[src/rtl/interrupt_interface.sv]
// rtl/interrupt_interface.sv - interrupt synchronizer, mip builder and prioritized request toward commit
`ifndef REG_DATA_WIDTH
`define REG_DATA_WIDTH 32
`endif

module interrupt_interface #(
  parameter int SYNC_STAGES = 2,
  parameter bit EXT_EDGE    = 1'b0
) (
  input  logic                         clk,
  input  logic                         rst,
  input  logic                         all_intif_int_software_req,
  input  logic                         all_intif_int_timer_req,
  input  logic                         all_intif_int_ext_req,
  input  logic [`REG_DATA_WIDTH-1:0]   csrf_all_mie_data,
  input  logic [`REG_DATA_WIDTH-1:0]   csrf_all_mstatus_data,
  output logic [`REG_DATA_WIDTH-1:0]   intif_csrf_mip_data,
  output logic                         intif_commit_has_interrupt,
  output logic [`REG_DATA_WIDTH-1:0]   intif_commit_mcause_data,
  input  logic                         commit_intif_ack
);

  typedef enum logic [1:0] {IDLE, REQ, BLANK} state_t;

  state_t                       state, state_next;
  logic [SYNC_STAGES-1:0]       sw_sync, tmr_sync, ext_sync;
  logic                         s_sw, s_tmr, s_ext;
  logic                         ext_prev, ext_pend;
  logic                         ext_rise, ext_clr;
  logic                         meip;
  logic [`REG_DATA_WIDTH-1:0]   mip, en;
  logic [`REG_DATA_WIDTH-1:0]   mcause_q, mcause_next;
  logic [3:0]                   code;
  logic                         load_cause;
  logic                         unused_mstatus;

  assign unused_mstatus = ^csrf_all_mstatus_data;

  always_ff @(posedge clk) begin
    if (rst) begin
      sw_sync  <= '0;
      tmr_sync <= '0;
      ext_sync <= '0;
    end else begin
      sw_sync[0]  <= all_intif_int_software_req;
      tmr_sync[0] <= all_intif_int_timer_req;
      ext_sync[0] <= all_intif_int_ext_req;
      for (int i = 1; i < SYNC_STAGES; i++) begin
        sw_sync[i]  <= sw_sync[i-1];
        tmr_sync[i] <= tmr_sync[i-1];
        ext_sync[i] <= ext_sync[i-1];
      end
    end
  end

  assign s_sw  = sw_sync[SYNC_STAGES-1];
  assign s_tmr = tmr_sync[SYNC_STAGES-1];
  assign s_ext = ext_sync[SYNC_STAGES-1];

  // Sticky external pending: a new edge coinciding with the ack wins over the clear.
  assign ext_rise = s_ext & ~ext_prev;
  assign ext_clr  = (state == REQ) && commit_intif_ack && (mcause_q[3:0] == 4'd11);

  always_ff @(posedge clk) begin
    if (rst) begin
      ext_prev <= 1'b0;
      ext_pend <= 1'b0;
    end else begin
      ext_prev <= s_ext;
      ext_pend <= ext_rise | (ext_pend & ~ext_clr);
    end
  end

  assign meip = EXT_EDGE ? ext_pend : s_ext;

  always_comb begin
    mip     = '0;
    mip[3]  = s_sw;
    mip[7]  = s_tmr;
    mip[11] = meip;
  end

  assign en = mip & csrf_all_mie_data & {`REG_DATA_WIDTH{csrf_all_mstatus_data[3]}};

  always_comb begin
    code = 4'd0;
    if (en[11])     code = 4'd11;
    else if (en[3]) code = 4'd3;
    else if (en[7]) code = 4'd7;
  end

  always_ff @(posedge clk) begin
    if (rst) begin
      state    <= IDLE;
      mcause_q <= '0;
    end else begin
      state <= state_next;
      if (load_cause) mcause_q <= mcause_next;
    end
  end

  always_comb begin
    state_next  = state;
    load_cause  = 1'b0;
    mcause_next = '0;
    mcause_next[`REG_DATA_WIDTH-1] = 1'b1;
    mcause_next[3:0] = code;
    case (state)
      IDLE: begin
        if (|en) begin
          state_next = REQ;
          load_cause = 1'b1;
        end
      end
      REQ: begin
        if (commit_intif_ack)         state_next = BLANK;
        else if (!en[mcause_q[3:0]])  state_next = IDLE;
      end
      // One dead cycle lets the trap-entry mstatus write land before re-evaluation.
      BLANK:   state_next = IDLE;
      default: state_next = IDLE;
    endcase
  end

  assign intif_csrf_mip_data        = mip;
  assign intif_commit_has_interrupt = (state == REQ);
  assign intif_commit_mcause_data   = mcause_q;

endmodule
[config.mk]
export PLATFORM = ihp-sg13g2
export DESIGN_NAME = interrupt_interface
export DESIGN_NICKNAME = d
export VERILOG_FILES = /design/src/rtl/interrupt_interface.sv
export SDC_FILE = /design/constraint.sdc
export NUM_CORES = 1
export LEC_CHECK = 0
export BUFFER_PORTS_ARGS = -buffer_cell sg13g2_buf_4
export CAP_MARGIN = 20
export CORE_AREA = 20 20 85 88
export DETAILED_ROUTE_END_ITERATION = 6
export DIE_AREA = 0 0 105 108
export GPL_ROUTABILITY_DRIVEN = 0
export GPL_TIMING_DRIVEN = 1
export PLACE_DENSITY = 0.95
export SLEW_MARGIN = 20
export SYNTH_ARGS = -nofsm -noshare
export SYNTH_HDL_FRONTEND = slang
export SYNTH_SLANG_ARGS = --single-unit
[constraint.sdc]
create_clock -name clk -period 1.1 [get_ports clk]
set_input_delay 0.165 -clock clk [delete_from_list [all_inputs] [get_ports clk]]
set_output_delay 0.165 -clock clk [all_outputs]
set_load 0.005 [all_outputs]
==> results of run 1 <==
==> cell type report <==
| class | instances | area [µm²] | area share |
|---|---|---|---|
| timing repair buffer | 19 | 269 | 0.156 |
| sequential | 12 | 588 | 0.341 |
| clock buffer | 3 | 27.2 | 0.0158 |
| multi-input combinational | 32 | 312 | 0.181 |
| tie | 68 | 494 | 0.287 |
| inverter | 6 | 32.7 | 0.0190 |
==> per-layer routing <==
layer   share of wire  vias up  track usage
Metal1              -      285            -
Metal2           0.59      181        0.112
Metal3           0.40        4       0.0554
Metal4         0.0026        0            0
Metal5              0        -            0
==> state kept, by name, indices dropped and copies added (netlist names) <==
register / flops
sw_sync: 2
tmr_sync: 2
ext_sync: 2
state: 2
intif_commit_mcause_data: 4
==> cells in the mapped netlist, drive strengths merged <==
master,number
a21oi,5
nand2,3
nor2b,8
a21o,2
buf,61
nand3,1
tiehi,1
inv,6
tielo,1
a22oi,1
and2,3
dfrbpq,12
nor3,2
nand2b,3
nor2,1
o21ai,2
or4,1
==> worst max path at each step <==
stage	start	to	slack (ns)	cells past startpoint
after floorplan	state[1]	state[0]	0.38	4
after global placement	csrf_all_mie_data[11]	intif_commit_mcause_data[31]	0.29	5
after detailed placement	csrf_all_mie_data[11]	intif_commit_mcause_data[31]	0.28	5
after CTS	ext_sync[1]	intif_commit_mcause_data[31]	0.31	4
after global routing	ext_sync[1]	intif_commit_mcause_data[31]	0.24	4
final	ext_sync[1]	intif_commit_mcause_data[31]	0.30	4
==> power breakdown <==
group | internal (mW) | switching [mW]
registers | 0.604 | 0.00597
logic | 0.0380 | 0.0550
clock network | 0.0545 | 0.0837
==> logic make-up after synthesis <==
group,Yosys count,share of synthesized area
AO/OA/AOI/OAI,10,0.0718
buffers and inverters,67,0.342
flip-flops,12,0.423
other,2,0.0104
AND/OR/NAND/NOR,22,0.153
==> stage by stage <==
| step | power, mW | cell area [µm²] | utilization | worst slack [ns] |
|---|---|---|---|---|
| 4_1_cts | 0.833 | 1720 | 0.414 | 0.307 |
| 6_report | 0.841 | 1720 | 0.414 | 0.302 |
| 3_5_place_dp | 0.701 | 1690 | 0.407 | 0.275 |
| 2_1_floorplan | 0.702 | 1870 | - | 0.384 |
| 3_3_place_gp | 0.699 | 1690 | 0.407 | 0.292 |
| 5_1_grt | 0.878 | 1720 | 0.414 | 0.242 |
==> run metrics, run 1 <==
outcome completed; Die Wd 105 µm; cell family with most CP delay compound AO/OA/AOI/OAI gates; sequential area share after synthesis 0.423; top-area cell type share of the netlist area 0.423; total gr overflow 0; DR vias 470; Avg Synthesized Cell Area 12.3 µm²; Hold EP intif_commit_mcause_data[1]; Crit-path slowest cell dfrbpq_1; r2r setup slk 0.30 ns; Antenna Nets Post-Route 0; fmax 1250 MHz; FF-to-FF Start ext_sync[1]; Core ar. 4160 µm²; Yosys cell types 20; Residual DRC 0; Yosys reg bits 12; CTS Hold Bufs 0; Via density 3.36; Post-CTS Setup Bufs 0; shortest period the worst path allows roughly 0.80 ns; count of buffer and inverter cells on the critical path 0; vias in the first global route 508; cell area after synthesis 1390 µm²; Leak 154 nW; nature of the critical path startpoint flip-flop; wire per inst 22.4 µm; Final Max Slew Viols 0; Final setup viols 0; period utilization 0.725; Synth Instances 113; largest net degree at the start of global routing 9; Worst R2R End intif_commit_mcause_data[31]; HPWL Detailed ~2.9 mm; CTS tree done; Num CTS Buffers 3; Crit Path Category reg2reg; initial cell density of the core 0.334; r2r worst-path depth 4; first-pass GRT wire length 4.48 mm; Hold WS 0.136 ns; WHS Path Cells 2; total of max-cap violations 0; Metal2 wire length approximately 1.9 mm; fin cells 140; CP Data Required Time 1.15 ns; cts repair resizes 0; DIE HEIGHT 108 µm; Worst setup EP type flip-flop; hold wc startpoint rst; initial DRC count 10; critical-path cell list and2_2 > nand2b_1 > o21ai_1 > a21oi_1; cell taking the most area after synthesis dfrbpq_1; Worst-Skew Late Latency 0.17 ns; cell count after placement 137; # Taps 0; port buffer count 18; # H-tree levels 1; CTS Sinks 12; First-pass DRT Iterations 3; setup_tns 0 ns; Layout area overhead 23.9%; clock transition at the registers of the reported paths 0.06 ns; Slew @ Worst Pin 0.193 ns; total wire length 3.13 mm; Pwr Density 488 nW/µm²; Crit path largest cell delay 0.19 ns; initial antenna violation count 0; Hold Crit Class in2reg; Die ar. 11300 µm²; commonest non-fill, non-tap cell in the layout tielo; Ant. Diodes 0; max_slew headroom 0.923; most frequent cells in the layout 56 x tielo, 18 x buf_4, 12 x dfrbpq_1, 12 x tiehi, 8 x nor2b_1; GR Util All Layers 0.0403; RSZ-0062 raised after global routing false; clock buffer depth 2; # rows 17; Yosys Warn Count 1; Metal3 Routed Length 1.26 mm; clock skew between 0.0002 and 0.00025 ns; # IOs 135; Synth area leaders dfrbpq_1 42%, buf_1 32%, nor2b_1 5.2%; share of cells above drive strength 1 0.171; Peak VDD IR 1620 µV; nets@finish 212; Hold Vio Cnt, Final 0; max-fanout violation count 0; Arr. time, crit path 0.85 ns; Metal4 WL about 8 µm; # fillers 284; Worst Path Max Fanout 3; root buf cell buf_2
No activity file was read; power rests on OpenSTA's default activity.
==> run 2, diff against run 1 <==
--- a/config.mk
+++ b/config.mk
@@ -7,12 +7,12 @@
 export LEC_CHECK = 0
 export BUFFER_PORTS_ARGS = -buffer_cell sg13g2_buf_4
 export CAP_MARGIN = 20
-export CORE_AREA = 20 20 85 88
+export CORE_AREA = 20 20 92 88
 export DETAILED_ROUTE_END_ITERATION = 6
-export DIE_AREA = 0 0 105 108
+export DIE_AREA = 0 0 112 108
 export GPL_ROUTABILITY_DRIVEN = 0
 export GPL_TIMING_DRIVEN = 1
-export PLACE_DENSITY = 0.95
+export PLACE_DENSITY = 0.9
 export SLEW_MARGIN = 20
 export SYNTH_ARGS = -nofsm -noshare
 export SYNTH_HDL_FRONTEND = slang
==> constraint.sdc (replaced) <==
create_clock -name clk -period 0.8 [get_ports clk]
set_input_delay 0.12 -clock clk [delete_from_list [all_inputs] [get_ports clk]]
set_output_delay 0.12 -clock clk [all_outputs]
set_load 0.005 [all_outputs]
==> run 2 against run 1 <==
  * Hold slack worse by 0.040 ns
  * Combinational power grew 43%
  * Die area rose by 6.7%
  * Fmax rose by 2.3%
  * Register-to-register slack worse by 0.28 ns
  * Non-clock buffer count is 4 higher
  * Final area increased by 3.3%
  * Sequential cell count is the same
  * Sequential share of layout area decreased by 0.98 points
  * Critical path depth unchanged
  * Wire length is 0.70% higher
  * Power up 47%
  * Critical path type unchanged
  * Critical endpoint unchanged
  * Largest cell class unchanged
==> run metrics, run 2 (synthesized netlist as in run 1, its figures left out) <==
Hold Vio Cnt, Final 0; nature of the critical path startpoint flip-flop; Slew @ Worst Pin 0.188 ns; Core ar. 4600 µm²; HPWL Detailed 2.84 mm; Peak VDD IR 4450 µV; net load switching power ~0.21 mW; RSZ-0062 raised after global routing true; Die Wd about 110 µm; vias in the first global route 496; clock buffer depth 2; GR Util All Layers 0.0355; Sw Share 0.166; Via density roughly 3.4; largest net degree at the start of global routing 8; Clock power frac 0.210; Final Max Slew Viols 0; period utilization 0.975; CTS Sinks 12; CTS tree done; commonest non-fill, non-tap cell in the layout tielo; initial DRC count 28; # H-tree levels 1; total wire length 3.15 mm; Antenna Nets Post-Route 0; Worst setup EP type flip-flop; Crit Path Category reg2reg; DR vias 487; total of max-cap violations 0; Pwr Density 694 nW/µm²; number of flip-flops in the largest register 4; shortest period the worst path allows 0.780 ns; Worst-Skew Late Latency 0.17 ns; nets@finish ~220; Hold Crit Class in2reg; total gr overflow 0; initial antenna violation count 0; initial cell density of the core 0.302; # IOs between 100 and 150; port buffer count 18; Residual DRC 0; Internal 1.03 mW; Leak 182 nW; most frequent cells in the layout 56 x tielo, 21 x buf_4, 12 x tiehi; first-pass GRT wire length 4.31 mm; Hold WS 0.0962 ns; wire per inst 21.9 µm; Num CTS Buffers 3; Layout Utilization 0.387; Gate power share 0.108; clock skew 0.00101 ns; Layout area overhead 27.9%; Arr. time, crit path between 0.8 and 0.9 ns; Ant. Diodes 0; max-fanout violation count 0; Worst Path Max Fanout 3; # rows 17; max_slew headroom 0.925; Reg power frac 0.683; fmax 1280 MHz; outcome completed; root buf cell buf_4; clock transition at the registers of the reported paths 0.04 ns; Die ar. ~12000 µm²; CP Data Required Time 0.84 ns; CTS Hold Bufs 0; DIE HEIGHT between 100 and 150 µm; Final setup viols 0; # Taps 0; share of cells above drive strength 1 0.188; First-pass DRT Iterations 4
run 2: final timing paths:
path,cells past startpoint,start,to,slack (ns)
worst min register to register,1,tmr_sync[0],tmr_sync[1],0.26
worst max-delay path,4,ext_sync[1],intif_commit_mcause_data[31],0.02
worst min-delay path,2,all_intif_int_timer_req,tmr_sync[0],0.1
worst max register to register,4,ext_sync[1],intif_commit_mcause_data[31],0.02
run 2: area by class of cell:
type / count / area (µm²)
inverters: 6 / 32.7
multi-input cells: 32 / 321
fillers: 302 / 2820
repair buffers: 23 / 298
flip-flops and latches: 12 / 590
tie cells: 68 / 494
clock buffers: 3 / 43.5
run 2: layer usage:
layer | vias up | global-route usage | routed length [µm]
Metal1 | 292 | - | -
Metal2 | 195 | 0.0966 | 1940
Metal3 | 0 | 0.0508 | 1220
Metal4 | 0 | 0 | 0
Metal5 | - | 0 | 0
run 2: worst max-delay path: stages, from the launching register on:
cell	delay, ns
dfrbpq_2	0.19
and2_2	0.09
nand2b_1	0.10
o21ai_1	0.16
a21oi_1	0.11
run 2: through the flow:
step                      setup TNS [ns]  power, mW  instances  instance area [µm²]  setup WS (ns)
after floorplan                        0      0.965        179                 1870         0.0840
after CTS                              0       1.23        141                 1750       0.000714
after detailed placement               0      0.964        137                 1690         0.0139
after global placement                 0      0.961        137                 1690         0.0451
final                                  0       1.23        144                 1780         0.0201
after global routing             -0.0995       1.29        144                 1780        -0.0573
run 2: power by group through the flow:
stage               Sequential (mW)  Combinational (mW)  Clock (mW)
floorplan                     0.850               0.116           0
global placement              0.851               0.110           0
detailed placement            0.852               0.112           0
CTS                           0.842               0.113       0.270
global route                  0.843               0.154       0.288
finish                        0.842               0.133       0.259
run 2: what timing repair did:
item,in CTS,in global routing
hold endpoints to repair,0,0
pin swaps,2,4
setup buffers,1,3
resized for setup,1,2
setup endpoints to repair,1,4
